[config.mk]
export PLATFORM = ihp-sg13g2
export DESIGN_NAME = usr_ctrl
export DESIGN_NICKNAME = d
export VERILOG_FILES = /design/src/rtl/usr_ctrl.sv
export SDC_FILE = /design/constraint.sdc
export NUM_CORES = 1
export LEC_CHECK = 0
export ABC_AREA = 1
export ABC_CLOCK_PERIOD_IN_PS = 1000
export BUFFER_PORTS_ARGS = -buffer_cell sg13g2_buf_2
export CORE_AREA = 18 18 81 84
export CTS_BUF_LIST = sg13g2_buf_4
export CTS_CLUSTER_DIAMETER = 100
export DETAILED_ROUTE_END_ITERATION = 8
export DIE_AREA = 0 0 99 102
export GPL_ROUTABILITY_DRIVEN = 0
export GPL_TIMING_DRIVEN = 0
export HOLD_SLACK_MARGIN = 0.02
export PLACE_DENSITY = 0.71
export REMOVE_ABC_BUFFERS = 1
export SLEW_MARGIN = 20
export SYNTH_ARGS = -nofsm -noshare
export SYNTH_HDL_FRONTEND = slang
export SYNTH_SLANG_ARGS = --single-unit
[constraint.sdc]
create_clock -name clk -period 1 [get_ports clk]
set_input_delay 0.25 -clock clk [delete_from_list [all_inputs] [get_ports clk]]
set_output_delay 0.25 -clock clk [all_outputs]
set_load 0.1 [all_outputs]
[src/rtl/usr_ctrl.sv]
// Command sequencer for a 4-bit universal shift register: decodes load/shift/rotate
// commands into mode lines, serial inputs and parallel data, one step per cycle.
module usr_ctrl (
  input  logic       clk,
  input  logic       rst,
  input  logic       start,
  input  logic [2:0] op,
  input  logic [2:0] count,
  input  logic [3:0] data_in,
  input  logic       fill,
  input  logic [3:0] q_in,
  output logic       S1,
  output logic       S0,
  output logic       sin_left,
  output logic       sin_right,
  output logic [3:0] D,
  output logic       busy,
  output logic       done
);

  localparam int unsigned OP_W   = 3;
  localparam int unsigned CNT_W  = 3;
  localparam int unsigned DATA_W = 4;

  localparam logic [OP_W-1:0] OP_NOP  = 3'b000;
  localparam logic [OP_W-1:0] OP_LOAD = 3'b001;
  localparam logic [OP_W-1:0] OP_SHR  = 3'b010;
  localparam logic [OP_W-1:0] OP_SHL  = 3'b011;
  localparam logic [OP_W-1:0] OP_ROR  = 3'b100;
  localparam logic [OP_W-1:0] OP_ROL  = 3'b101;
  localparam logic [OP_W-1:0] OP_ASR  = 3'b110;

  localparam logic [1:0] MODE_HOLD  = 2'b00;
  localparam logic [1:0] MODE_RIGHT = 2'b01;
  localparam logic [1:0] MODE_LEFT  = 2'b10;
  localparam logic [1:0] MODE_LOAD  = 2'b11;

  typedef enum logic [1:0] {
    ST_IDLE  = 2'd0,
    ST_LOAD  = 2'd1,
    ST_SHIFT = 2'd2,
    ST_DONE  = 2'd3
  } state_t;

  state_t              state, state_nxt;
  logic [OP_W-1:0]     op_q;
  logic [CNT_W-1:0]    cnt_q, cnt_nxt;
  logic [DATA_W-1:0]   data_q;
  logic                fill_q;
  logic                accept;
  logic [1:0]          mode;

  // Only Q[3] and Q[0] feed back into the serial lines.
  logic unused_q;
  assign unused_q = ^q_in[2:1];

  assign accept = (state == ST_IDLE) && start;

  // State register and command latch; command fields only load on acceptance.
  always_ff @(posedge clk) begin
    if (rst) begin
      state  <= ST_IDLE;
      op_q   <= OP_NOP;
      cnt_q  <= '0;
      data_q <= '0;
      fill_q <= 1'b0;
    end else begin
      state <= state_nxt;
      cnt_q <= cnt_nxt;
      if (accept) begin
        op_q   <= op;
        data_q <= data_in;
        fill_q <= fill;
      end
    end
  end

  // Next-state and output decode from state and latched command.
  always_comb begin
    state_nxt = state;
    cnt_nxt   = cnt_q;
    mode      = MODE_HOLD;
    D         = '0;
    sin_left  = 1'b0;
    sin_right = 1'b0;
    busy      = 1'b1;
    done      = 1'b0;

    case (state)
      ST_IDLE: begin
        busy = 1'b0;
        if (start) begin
          cnt_nxt = count;
          case (op)
            OP_LOAD: state_nxt = ST_LOAD;
            OP_SHR, OP_SHL, OP_ROR, OP_ROL, OP_ASR:
              state_nxt = (count != '0) ? ST_SHIFT : ST_DONE;
            default: state_nxt = ST_DONE;
          endcase
        end
      end

      ST_LOAD: begin
        mode      = MODE_LOAD;
        D         = data_q;
        state_nxt = ST_DONE;
      end

      ST_SHIFT: begin
        // Down-counter saturates at zero; the last step leaves for DONE.
        if (cnt_q != '0) cnt_nxt = cnt_q - CNT_W'(1);
        if (cnt_q <= CNT_W'(1)) state_nxt = ST_DONE;
        case (op_q)
          OP_SHR: begin mode = MODE_RIGHT; sin_right = fill_q;  end
          OP_ROR: begin mode = MODE_RIGHT; sin_right = q_in[0]; end
          OP_ASR: begin mode = MODE_RIGHT; sin_right = q_in[3]; end
          OP_SHL: begin mode = MODE_LEFT;  sin_left  = fill_q;  end
          OP_ROL: begin mode = MODE_LEFT;  sin_left  = q_in[3]; end
          default: state_nxt = ST_DONE;
        endcase
      end

      ST_DONE: begin
        done      = 1'b1;
        state_nxt = ST_IDLE;
      end

      default: state_nxt = ST_IDLE;
    endcase
  end

  assign S1 = mode[1];
  assign S0 = mode[0];

endmodule

# After elaboration in Yosys (flattened, before gate mapping)

Index checks and enable logic that the tools add are counted.

Add/subtract/negate cells: 1
Multiply operators: 0
Div/mod/pow operators: 0
Magnitude comparators: 1
Eq/ne operators: 17
Shift-type cells: 0
Muxes and demuxes: 18
Bitwise gates (word level): 0
Reductions and logical operators: 11

Operator list:

| cell                | count |
|---|---|
| $eq 3x3->1 const B  | 6 |
| $eq 3x2->1 const B  | 4 |
| $pmux 2 s2          | 3 |
| $reduce_or 5->1     | 2 |
| $pmux 2 s4          | 1 |
| $mux 2              | 3 |
| $mux 3              | 2 |
| $pmux 3 s2          | 1 |
| $reduce_bool 3->1   | 2 |
| $mux 1              | 5 |
| $eq 2x2->1 const B  | 2 |
| $mux 4              | 1 |
| $ne 2x2->1 const B  | 2 |
| $eq 3x1->1 const B  | 1 |
| $le 3x1->1 const B  | 1 |
| $ne 3x3->1 const B  | 1 |
| $pmux 1 s3          | 1 |
| $reduce_and 3->1    | 1 |
| $reduce_or 3->1     | 1 |
| $sub 3x1->3 const B | 1 |
| $eq 2x1->1 const B  | 1 |
| $logic_not 2->1     | 1 |
| $pmux 1 s2          | 1 |
| $reduce_and 2->1    | 1 |
| other kinds (3)     | 3 |

Register bits: 13
Latch bits: 0
Bits in writable memories: 0
ROM bits: 0
Bits of input ports: 18
Output and inout bits: 10
Logic and storage cells: 53
Memories kept: 0

# Depth between registers and ports, before layout

Gate-level depths: netlist of the first run.

Word-level depth: 5
Mapped depth: 8
Mapped depth without buffers: 8

# Least setup slack after synthesis of the first run

OpenSTA, ideal clock, no wires.

Kind: register to output
From: register state[1]
To: output sin_right
Arrival time: 1048 ps
Required time: 750 ps
Slack: -298 ps
Stages on the path, launching flop included: 5
Buffers on the path: 0
Path through: dfrbpq_1 > inv_1 > nor2_2 > inv_1 > a21oi_1

Word-level cells in the longest chain between the ends: 2

Ends and longest elaborated chain:

| element                | RTL line | text |
|---|---|---|
| start, declared        | 45       | `state_t state, state_nxt;` |
| start signal, assigned | 68       | `state <= state_nxt;` |
| $eq 2x2->1             | 89       | `case (state)` |
| $mux 1                 | 89       |  |
| end, declared          | 15       | `output logic sin_right,` |

Every way passes these cells.

# Worst setup path after layout of the first run

From: register op_q[1]
To: output sin_left

Word-level cells in the longest chain between the ends: 3

Ends and longest elaborated chain:

| element                                         | RTL line | text |
|---|---|---|
| start, declared                                 | 46       | `logic [OP_W-1:0] op_q;` |
| start signal, assigned                          | 71       | `op_q <= op;` |
| $eq 3x3->1 / $eq 3x2->1 (equally long branches) | 113      | `case (op_q)` |
| $pmux 1 s2 *                                    | 113      |  |
| $mux 1 *                                        | 89       |  |
| end, declared                                   | 14       | `output logic sin_left,` |

Every way passes the cells marked *; elsewhere a longest branch is shown, timed or not.

==> results of run 1 <==
Yosys cell counts:
cell and number:
a21oi_1 19, a22oi_1 2, nand2b_1 4, inv_2 1
nand2_2 2, nor2_1 11, o21ai_1 12, nand4_1 2
buf_1 1, dfrbpq_1 13, nor2_2 2, nand2_1 11
inv_1 17, buf_8 1, nor2b_1 1, nand3_1 4
nor3_1 1, tiehi 1, nand2b_2 1
power by group:
group / internal (mW) / switching [mW]
combinational: 0.211 / 0.324
sequential: 0.800 / 0.0382
clock: 0.114 / 0.113
total: 1.12 / 0.475
logic make-up after synthesis:
kind of cell    count (synthesis)  share of synthesized area
simple gates                   39                     0.2345
compound gates                 33                     0.2152
buf+inv                        20                    0.09279
flops                          13                     0.4523
other cells                     1                   0.005155
path summary, 6_finish.rpt:
| kind | endpoint | slack [ns] |
|---|---|---|
| setup / recovery | sin_left | -0.1 |
| hold / removal | state[1] | 0.21 |
| hold reg to reg | data_q[0] | 0.31 |
| setup reg to reg | data_q[2] | 0.06 |
layer usage:
metal	track usage	up-vias	share of wire
Metal5	0	-	0
Metal4	0	0	0.030
Metal3	0.06243	20	0.35
Metal2	0.1349	376	0.62
Metal1	-	472	-
through the flow:
stage / hold WS [ns] / utilization / worst slack, ns / cells
2_1_floorplan: 0.2693 / - / -0.2985 / 116
5_1_grt: 0.2042 / 0.5421 / -0.1682 / 168
3_5_place_dp: 0.2888 / 0.4271 / -0.09759 / 144
6_report: 0.2061 / 0.5421 / -0.09857 / 168
3_3_place_gp: 0.2789 / 0.4217 / -0.04553 / 141
4_1_cts: 0.2039 / 0.5036 / -0.09181 / 155
flip-flops by register name, indices dropped and copies added (netlist names):
| signal | cells |
|---|---|
| fill_q | 1 |
| state | 2 |
| cnt_q | 3 |
| op_q | 3 |
| data_q | 4 |
cell type report:
type | instances | area (µm²)
Fill cell | 253 | 1836
Tie cell | 13 | 94.35
Inverter | 18 | 125.2
Clock buffer | 3 | 43.55
Sequential cell | 13 | 645.9
Clock inverter | 1 | 5.443
Timing Repair Buffer | 48 | 580.6
Multi-Input combinational cell | 72 | 678.6
worst reg2reg max path: cells and delay by family, from the launching register on:
kind	cells	stage delay (ns)
AOI/OAI and AO/OA	2	0.17
and+or+nand+nor	2	0.21
buffers and inverters	2	0.24
DFF	1	0.20
repair_timing:
action | CTS | global route
setup endpoints to repair | 10 | 14
resized for setup | 41 | 12
pin swaps | 8 | 11
setup buffers | 7 | 14
==> results.sh, run 1 <==
export IMPL_p_leak_nw=126.9
export IMPL_dr_wl_metal4_um=98
export IMPL_io_buffer_count=25
export IMPL_pwr_density_cell_nw_per_um2=736.1
export IMPL_cts_tree="done"
export IMPL_grt_usage=0.04746
export IMPL_relSlewSlack=0.9240
export IMPL_drive_gt1_frac=0.3571
export IMPL_pin_count=28
export IMPL_synth_area_top_cells="dfrbpq_1 (45%), a21oi_1 (12%), o21ai_1 (7.7%)"
export IMPL_violations="negative setup slack"
export IMPL_syn_cell_area_um2=1408
export IMPL_cp_cell_sequence="inv_4, nand3_1, inv_1, a22oi_1, nor2_2, buf_8"
export IMPL_vias_per_cell=5.167
export IMPL_min_path_type="in -> reg"
export IMPL_grt_max_degree=9
export IMPL_fp_dieH_um=102
export IMPL_cp_buffers_inverters=3
export IMPL_final_area_um2=2174
export IMPL_wl_per_cell_um=19.70
export IMPL_drc=0
export IMPL_clock_sink_count=13
export IMPL_startpoint="op_q[1]"
export IMPL_synth_seq_area_share=0.4523
export IMPL_synth_top_area_share=0.4523
export IMPL_critPathKind="reg -> out"
export IMPL_finalHoldViolCount=0
export IMPL_wl_metal2_mm=2.049
export IMPL_areaGrowthSynthToFinish_pct=54.38
export IMPL_cp_arrival_ns=0.85
export IMPL_antenna_found_initial=0
export IMPL_taps=0
export IMPL_grt_pass1_vias=823
export IMPL_fin_skew_ns=0.001616
export IMPL_postLayoutSetupSlackWorst_ns=-0.09857
export IMPL_worst_path_max_fanout=4
export IMPL_insertion_delay_ns=0.17
export IMPL_finalMaxSlewViolations=0
export IMPL_routed_wl_mm=3.310
export IMPL_r2r_start="state[1]"
export IMPL_drv_fanout=0
export IMPL_clk_pin_slew_ns=0.05
export IMPL_grt_overflow=0
export IMPL_clock_root_buffer="buf_4"
export IMPL_die_width_um=99
export IMPL_post_dp_hpwl_mm=2.392
export IMPL_yosys_area_top_type="dfrbpq_1"
export IMPL_post_route_period_util=1.099
export IMPL_numCtsBuffers=3
export IMPL_critPathCaptureType="output port"
export IMPL_die_area_um2=10100
export IMPL_initial_core_util=0.3511
export IMPL_placed_area_um2=1713
export IMPL_worstHoldStart="rst"
export IMPL_grt_pass1_wl_mm=5.227
export IMPL_cp_depth=6
export IMPL_ctsHtreeMaxLevel=1
export IMPL_layout_cells_most_common="buf_1"
export IMPL_dr_wl_metal3_mm=1.162
export IMPL_yosysWarnings=1
export IMPL_clock_fmax_mhz=910.3
export IMPL_max_vdd_ir_drop_v=0.004339
export IMPL_design_core_area_um2=4010
export IMPL_drt_iter0_drc=82
export IMPL_drtPass1Iterations=5
export IMPL_layout_common_cells="buf_1 (20), a21oi_1 (18), buf_2 (17)"
export IMPL_worstPathRequired_ns=0.75
export IMPL_antenna_cells=0
export IMPL_cpMaxStageDelayCell="dfrbpq_2"
export IMPL_worstSetupStartpointType="flop"
export IMPL_nets=187
export IMPL_total_power_mw=1.600
export IMPL_cts_hold_buf=0
export IMPL_ant_nets=0
export IMPL_max_stage_delay_ns=0.21
export IMPL_max_clock_path_buffers=2
export IMPL_fin_crit_ns=1.099
export IMPL_critical_path_top_delay_family="flip-flops"
export IMPL_drv_cap=0
export IMPL_vias=868
export IMPL_outcome="finished with violations"
export IMPL_ys_types=19
export IMPL_reg2regPathDepth=6
export IMPL_rsz0062_at_grt="yes"
export IMPL_synth_seq_cells=13
export IMPL_tightest_slew_ns=0.1905
export IMPL_setup_tns_ns=-0.3043
export IMPL_num_rows=17
export IMPL_hold_depth=2
export IMPL_avgSynthCellArea_um2=13.28
export IMPL_netlist_instances=106
export IMPL_setup_violations=4
Power figures use the tool's default switching activity.
==> inputs of run 2 (changes only) <==
Settings changed: ABC_CLOCK_PERIOD_IN_PS 1000 to 1200, BUFFER_PORTS_ARGS -buffer_cell sg13g2_buf_2 to not set, CTS_CLUSTER_SIZE set to 4, DONT_BUFFER_PORTS set to 1, PLACE_DENSITY 0.71 to 0.62.
Clock period 1 ns to 1.2 ns, I/O delays scaled along.
==> results.sh, run 2 (synthesis results as in run 1) <==
export IMPL_clk_pin_slew_ns=0.05
export IMPL_initial_core_util=0.3511
export IMPL_switchingPower_mw=0.3646
export IMPL_post_route_period_util=1.096
export IMPL_hold_slack_ns=0.1766
export IMPL_cp_arrival_ns=1.02
export IMPL_relSlewSlack=0.8149
export IMPL_min_path_type="in -> reg"
export IMPL_grt_overflow=0
export IMPL_grt_max_degree=9
export IMPL_grt_pass1_wl_mm=4.478
export IMPL_clock_sink_count=13
export IMPL_rsz0062_at_grt="yes"
export IMPL_fin_skew_ns=0.001664
export IMPL_ant_nets=0
export IMPL_drive_gt1_frac=0.2537
export IMPL_nFillCells=269
export IMPL_vias=712
export IMPL_post_dp_hpwl_mm=2.283
export IMPL_pre_cts_ws_ns=-0.3149
export IMPL_multi_input_area_um2=678.6
export IMPL_pwr_density_cell_nw_per_um2=711.5
export IMPL_p_comb_frac=0.262
export IMPL_fin_crit_ns=1.315
export IMPL_finalMaxSlewViolations=0
export IMPL_antenna_cells=0
export IMPL_post_route_util=0.4217
export IMPL_antenna_found_initial=0
export IMPL_violations="negative setup slack"
export IMPL_critPathCaptureType="output port"
export IMPL_insertion_delay_ns=0.17
export IMPL_grt_usage=0.04203
export IMPL_p_sw_frac=0.3030
export IMPL_critPathKind="reg -> out"
export IMPL_areaGrowthSynthToFinish_pct=20.10
export IMPL_drc=0
export IMPL_p_leak_nw=149.2
export IMPL_outcome="finished with violations"
export IMPL_clock_fmax_mhz=760.4
export IMPL_dr_wl_metal3_mm=1.337
export IMPL_drv_cap=0
export IMPL_drt_iter0_drc=56
export IMPL_max_clock_path_buffers=2
export IMPL_routed_wl_mm=3.002
export IMPL_wl_metal2_mm=1.641
export IMPL_top_regs="data_q x4, cnt_q x3, op_q x3"
export IMPL_taps=0
export IMPL_drv_fanout=0
export IMPL_worst_path_max_fanout=4
export IMPL_ff_latch_area_um2=644.1
export IMPL_finalHoldViolCount=0
export IMPL_layout_common_cells="a21oi_1 (18), inv_1 (13), tiehi (13)"
export IMPL_dr_wl_metal4_um=23
export IMPL_drtPass1Iterations=4
export IMPL_vias_per_cell=5.313
export IMPL_num_rows=17
export IMPL_instances_no_fill=134
export IMPL_tightest_slew_ns=0.4641
export IMPL_power_frac_clock=0.159
export IMPL_io_buffer_count=0
export IMPL_postLayoutSetupSlackWorst_ns=-0.1151
export IMPL_die_width_um=99
export IMPL_grt_pass1_vias=680
export IMPL_p_int_mw=0.8384
export IMPL_p_seq_frac=0.579
export IMPL_numCtsBuffers=3
export IMPL_pin_count=28
export IMPL_max_vdd_ir_drop_v=0.002523
export IMPL_layout_cells_most_common="a21oi_1"
export IMPL_design_core_area_um2=4010
export IMPL_worstSetupStartpointType="flop"
export IMPL_wl_per_cell_um=22.40
export IMPL_cts_tree="done"
export IMPL_die_area_um2=10100
export IMPL_fp_dieH_um=102
export IMPL_nets=153
export IMPL_setup_violations=8
export IMPL_worstPathRequired_ns=0.90
export IMPL_ctsHtreeMaxLevel=1
export IMPL_clock_root_buffer="buf_4"
export IMPL_cts_hold_buf=0
export IMPL_top_register="data_q"
export IMPL_placedCellCount=119
export IMPL_total_power_mw=1.203
export IMPL_largest_reg_flops=4
-- run 2: worst paths after layout --
| check | startpoint | to | slack (ns) | cells after the start |
|---|---|---|---|---|
| setup / recovery | op_q[1] | sin_left | -0.12 | 5 |
| hold / removal | rst | state[1] | 0.18 | 1 |
| setup reg to reg | state[0] | cnt_q[0] | 0.13 | 7 |
| hold reg to reg | data_q[2] | data_q[2] | 0.30 | 2 |
-- run 2: area by class of cell --
class,instances,share of cell area
clock inverters,1,0.003219
flip-flops and latches,13,0.3809
inverters,18,0.06867
repair buffers,14,0.06438
clock buffers,3,0.02575
multi-input cells,72,0.4013
tie cells,13,0.05579
-- run 2: power by group through the flow --
stage	clock (mW)	sequential, mW	combinational [mW]
3_5_place_dp	0	0.696	0.279
6_report	0.191	0.696	0.315
2_1_floorplan	0	0.689	0.237
4_1_cts	0.198	0.693	0.300
3_3_place_gp	0	0.694	0.266
5_1_grt	0.217	0.699	0.343
-- run 2: metal layers --
metal | vias to the layer above | global-route usage | part of all wire
Metal2 | 308 | 0.1067 | 0.55
Metal3 | 6 | 0.06540 | 0.45
Metal1 | 398 | - | -
Metal4 | 0 | 0 | 0.0077
Metal5 | - | 0 | 0
-- run 2: worst max-delay path: stages, from the launching register on --
cell and delay (ns):
dfrbpq_2 0.21, inv_4 0.03, nand3_1 0.10, inv_1 0.06, a22oi_1 0.08, nor2_2 0.35
-- run 2: stage by stage --
step / TNS, ns / cell area, µm²
after floorplan: -0.6626 / 1464
after global placement: -1.286 / 1464
after detailed placement: -1.413 / 1486
after CTS: -0.4619 / 1629
after global routing: -0.8315 / 1691
final: -0.3924 / 1691
-- run 2: what timing repair did --
action,in CTS,in global routing
resized for setup,17,10
pin swaps,10,9
setup buffers,6,5
setup endpoints to repair,8,12
==> inputs of run 3 (changes only) <==
Settings changed: ABC_CLOCK_PERIOD_IN_PS 1200 to not set, TNS_END_PERCENT set to 5.
Clock period 1.2 ns to 1.4 ns, I/O delays scaled along.
==> results.sh, run 3 (synthesis results as in run 1) <==
export IMPL_num_rows=17
export IMPL_io_buffer_count=0
export IMPL_antenna_found_initial=0
export IMPL_clock_root_buffer="buf_4"
export IMPL_postLayoutSetupSlackWorst_ns=-0.02384
export IMPL_grt_overflow=0
export IMPL_vias=661
export IMPL_design_core_area_um2=4010
export IMPL_violations="negative setup slack"
export IMPL_switchingPower_mw=0.2969
export IMPL_setup_violations=2
export IMPL_cpMaxStageDelayCell="a21oi_2"
export IMPL_areaGrowthSynthToFinish_pct=11.60
export IMPL_fp_dieH_um=102
export IMPL_layout_cells_most_common="a21oi_1"
export IMPL_clk_pin_slew_ns=0.05
export IMPL_max_stage_delay_ns=0.37
export IMPL_drv_cap=0
export IMPL_drtPass1Iterations=3
export IMPL_r2r_start="state[0]"
export IMPL_cp_cell_sequence="inv_1, nor2_2, inv_2, a21oi_2"
export IMPL_worstSetupStartpointType="flop"
export IMPL_tightest_slew_ns=0.4668
export IMPL_pin_count=28
export IMPL_wl_per_cell_um=22.02
export IMPL_numCtsBuffers=3
export IMPL_pre_cts_ws_ns=-0.1649
export IMPL_initial_core_util=0.3511
export IMPL_p_seq_frac=0.590
export IMPL_cts_tree="done"
export IMPL_hold_depth=1
export IMPL_worstPathRequired_ns=1.05
export IMPL_power_frac_clock=0.162
export IMPL_min_to="state[1]"
export IMPL_finalMaxSlewViolations=0
export IMPL_p_comb_frac=0.248
export IMPL_p_int_mw=0.7017
export IMPL_clock_sink_count=13
export IMPL_max_vdd_ir_drop_v=0.002273
export IMPL_grt_pass1_wl_mm=4.147
export IMPL_fin_crit_ns=1.424
export IMPL_drc=0
export IMPL_post_route_util=0.3919
export IMPL_fin_skew_ns=0.0008448
export IMPL_clock_fmax_mhz=702.3
export IMPL_routed_wl_mm=2.708
export IMPL_vias_per_cell=5.374
export IMPL_taps=0
export IMPL_post_dp_hpwl_mm=2.283
export IMPL_insertion_delay_ns=0.17
export IMPL_largest_reg_flops=4
export IMPL_placed_area_um2=1486
export IMPL_cp_buffers_inverters=2
export IMPL_die_width_um=99
export IMPL_drt_iter0_drc=39
export IMPL_critical_path_top_delay_family="compound AO/OA/AOI/OAI gates"
export IMPL_p_sw_frac=0.2973
export IMPL_p_leak_nw=157.5
export IMPL_postCtsSetupBuffers=0
export IMPL_pwr_density_cell_nw_per_um2=635.6
export IMPL_r2r_end="cnt_q[0]"
export IMPL_cp_arrival_ns=1.07
export IMPL_post_route_period_util=1.017
export IMPL_top_register="data_q"
export IMPL_critPathKind="reg -> out"
export IMPL_drv_fanout=0
export IMPL_reg2reg_slack_ns=0.23
export IMPL_finalHoldViolCount=0
export IMPL_top_regs="data_q x4, cnt_q x3, op_q x3"
export IMPL_nFillCells=261
export IMPL_relSlewSlack=0.8139
export IMPL_rsz0062_at_grt="yes"
export IMPL_antenna_cells=0
export IMPL_worst_path_max_fanout=6
export IMPL_nets=142
export IMPL_ctsHtreeMaxLevel=1
export IMPL_placedCellCount=119
export IMPL_grt_pass1_vias=653
export IMPL_critPathCaptureType="output port"
export IMPL_die_area_um2=10100
export IMPL_instances_no_fill=123
export IMPL_grt_usage=0.03901
export IMPL_grt_max_degree=9
export IMPL_reg2regPathDepth=7
export IMPL_ant_nets=0
export IMPL_worstHoldStart="rst"
export IMPL_max_clock_path_buffers=2
export IMPL_outcome="finished with violations"
export IMPL_layout_common_cells="a21oi_1 (18), inv_1 (17), dfrbpq_1 (13), tiehi (13), o21ai_1 (12)"
export IMPL_hold_slack_ns=0.2267
export IMPL_drive_gt1_frac=0.1545
export IMPL_min_path_type="in -> reg"
export IMPL_final_area_um2=1571
[run 3: changes by cell type in the layout (fill, tap and decap cells not counted)]
cell	change
buf_1	-7
inv_4	-2
dfrbpq_1	+4
inv_1	+4
buf_2	-4
nand2_2	-3
dfrbpq_2	-4
nand2_1	+3
inv_2	-2
[run 3: area by class of cell]
cell class	instances	area, µm²	share of cell area
clock inverter	1	5.443	0.003464
multi-input combinational	72	667.7	0.4249
inverter	18	101.6	0.06466
tie	13	94.35	0.06005
sequential	13	636.9	0.4053
timing repair buffer	3	21.77	0.01386
clock buffer	3	43.55	0.02771
[run 3: timing repair]
item	CTS	global route
resized for setup	3	7
setup endpoints to repair	8	8
pin swaps	0	1
hold buffers	0	0
[run 3: power by group through the flow]
| stage | sequential, mW | clock [mW] | combinational (mW) |
|---|---|---|---|
| 2_1_floorplan | 0.591 | 0 | 0.203 |
| 3_3_place_gp | 0.595 | 0 | 0.228 |
| 3_5_place_dp | 0.596 | 0 | 0.239 |
| 4_1_cts | 0.589 | 0.170 | 0.242 |
| 5_1_grt | 0.593 | 0.186 | 0.271 |
| 6_report | 0.590 | 0.162 | 0.247 |
[run 3: worst max-delay path by stage]
stage	cells after the start	endpoint	startpoint	slack [ns]
finish	4	sin_right	state[1]	-0.02
floorplan	3	sin_right	q_in[3]	-0.09
detailed placement	4	sin_right	state[1]	-0.16
CTS	3	D[1]	state[1]	-0.26
global route	5	sin_left	op_q[1]	-0.10
global placement	4	sin_right	state[1]	-0.13
[run 3: worst register-to-register path, stage by stage (launching register included)]
cell	delay, ns
dfrbpq_1	0.24
nor2_2	0.08
nand2_2	0.06
buf_1	0.17
buf_1	0.21
nand2_2	0.13
o21ai_1	0.11
a21oi_1	0.05
[run 3: stage by stage]
step,TNS [ns],total power [mW]
finish,-0.04161,0.9987
global route,-0.2065,1.050
CTS,-1.155,1.001
detailed placement,-0.5002,0.8356
global placement,-0.3864,0.8234
floorplan,-0.08662,0.7941
[run 3: layer usage]
metal	routed length (µm)	vias to the layer above	GRT usage
Metal1	-	378	-
Metal4	17	0	0
Metal5	0	-	0
Metal3	1292	6	0.06429
Metal2	1399	277	0.09450
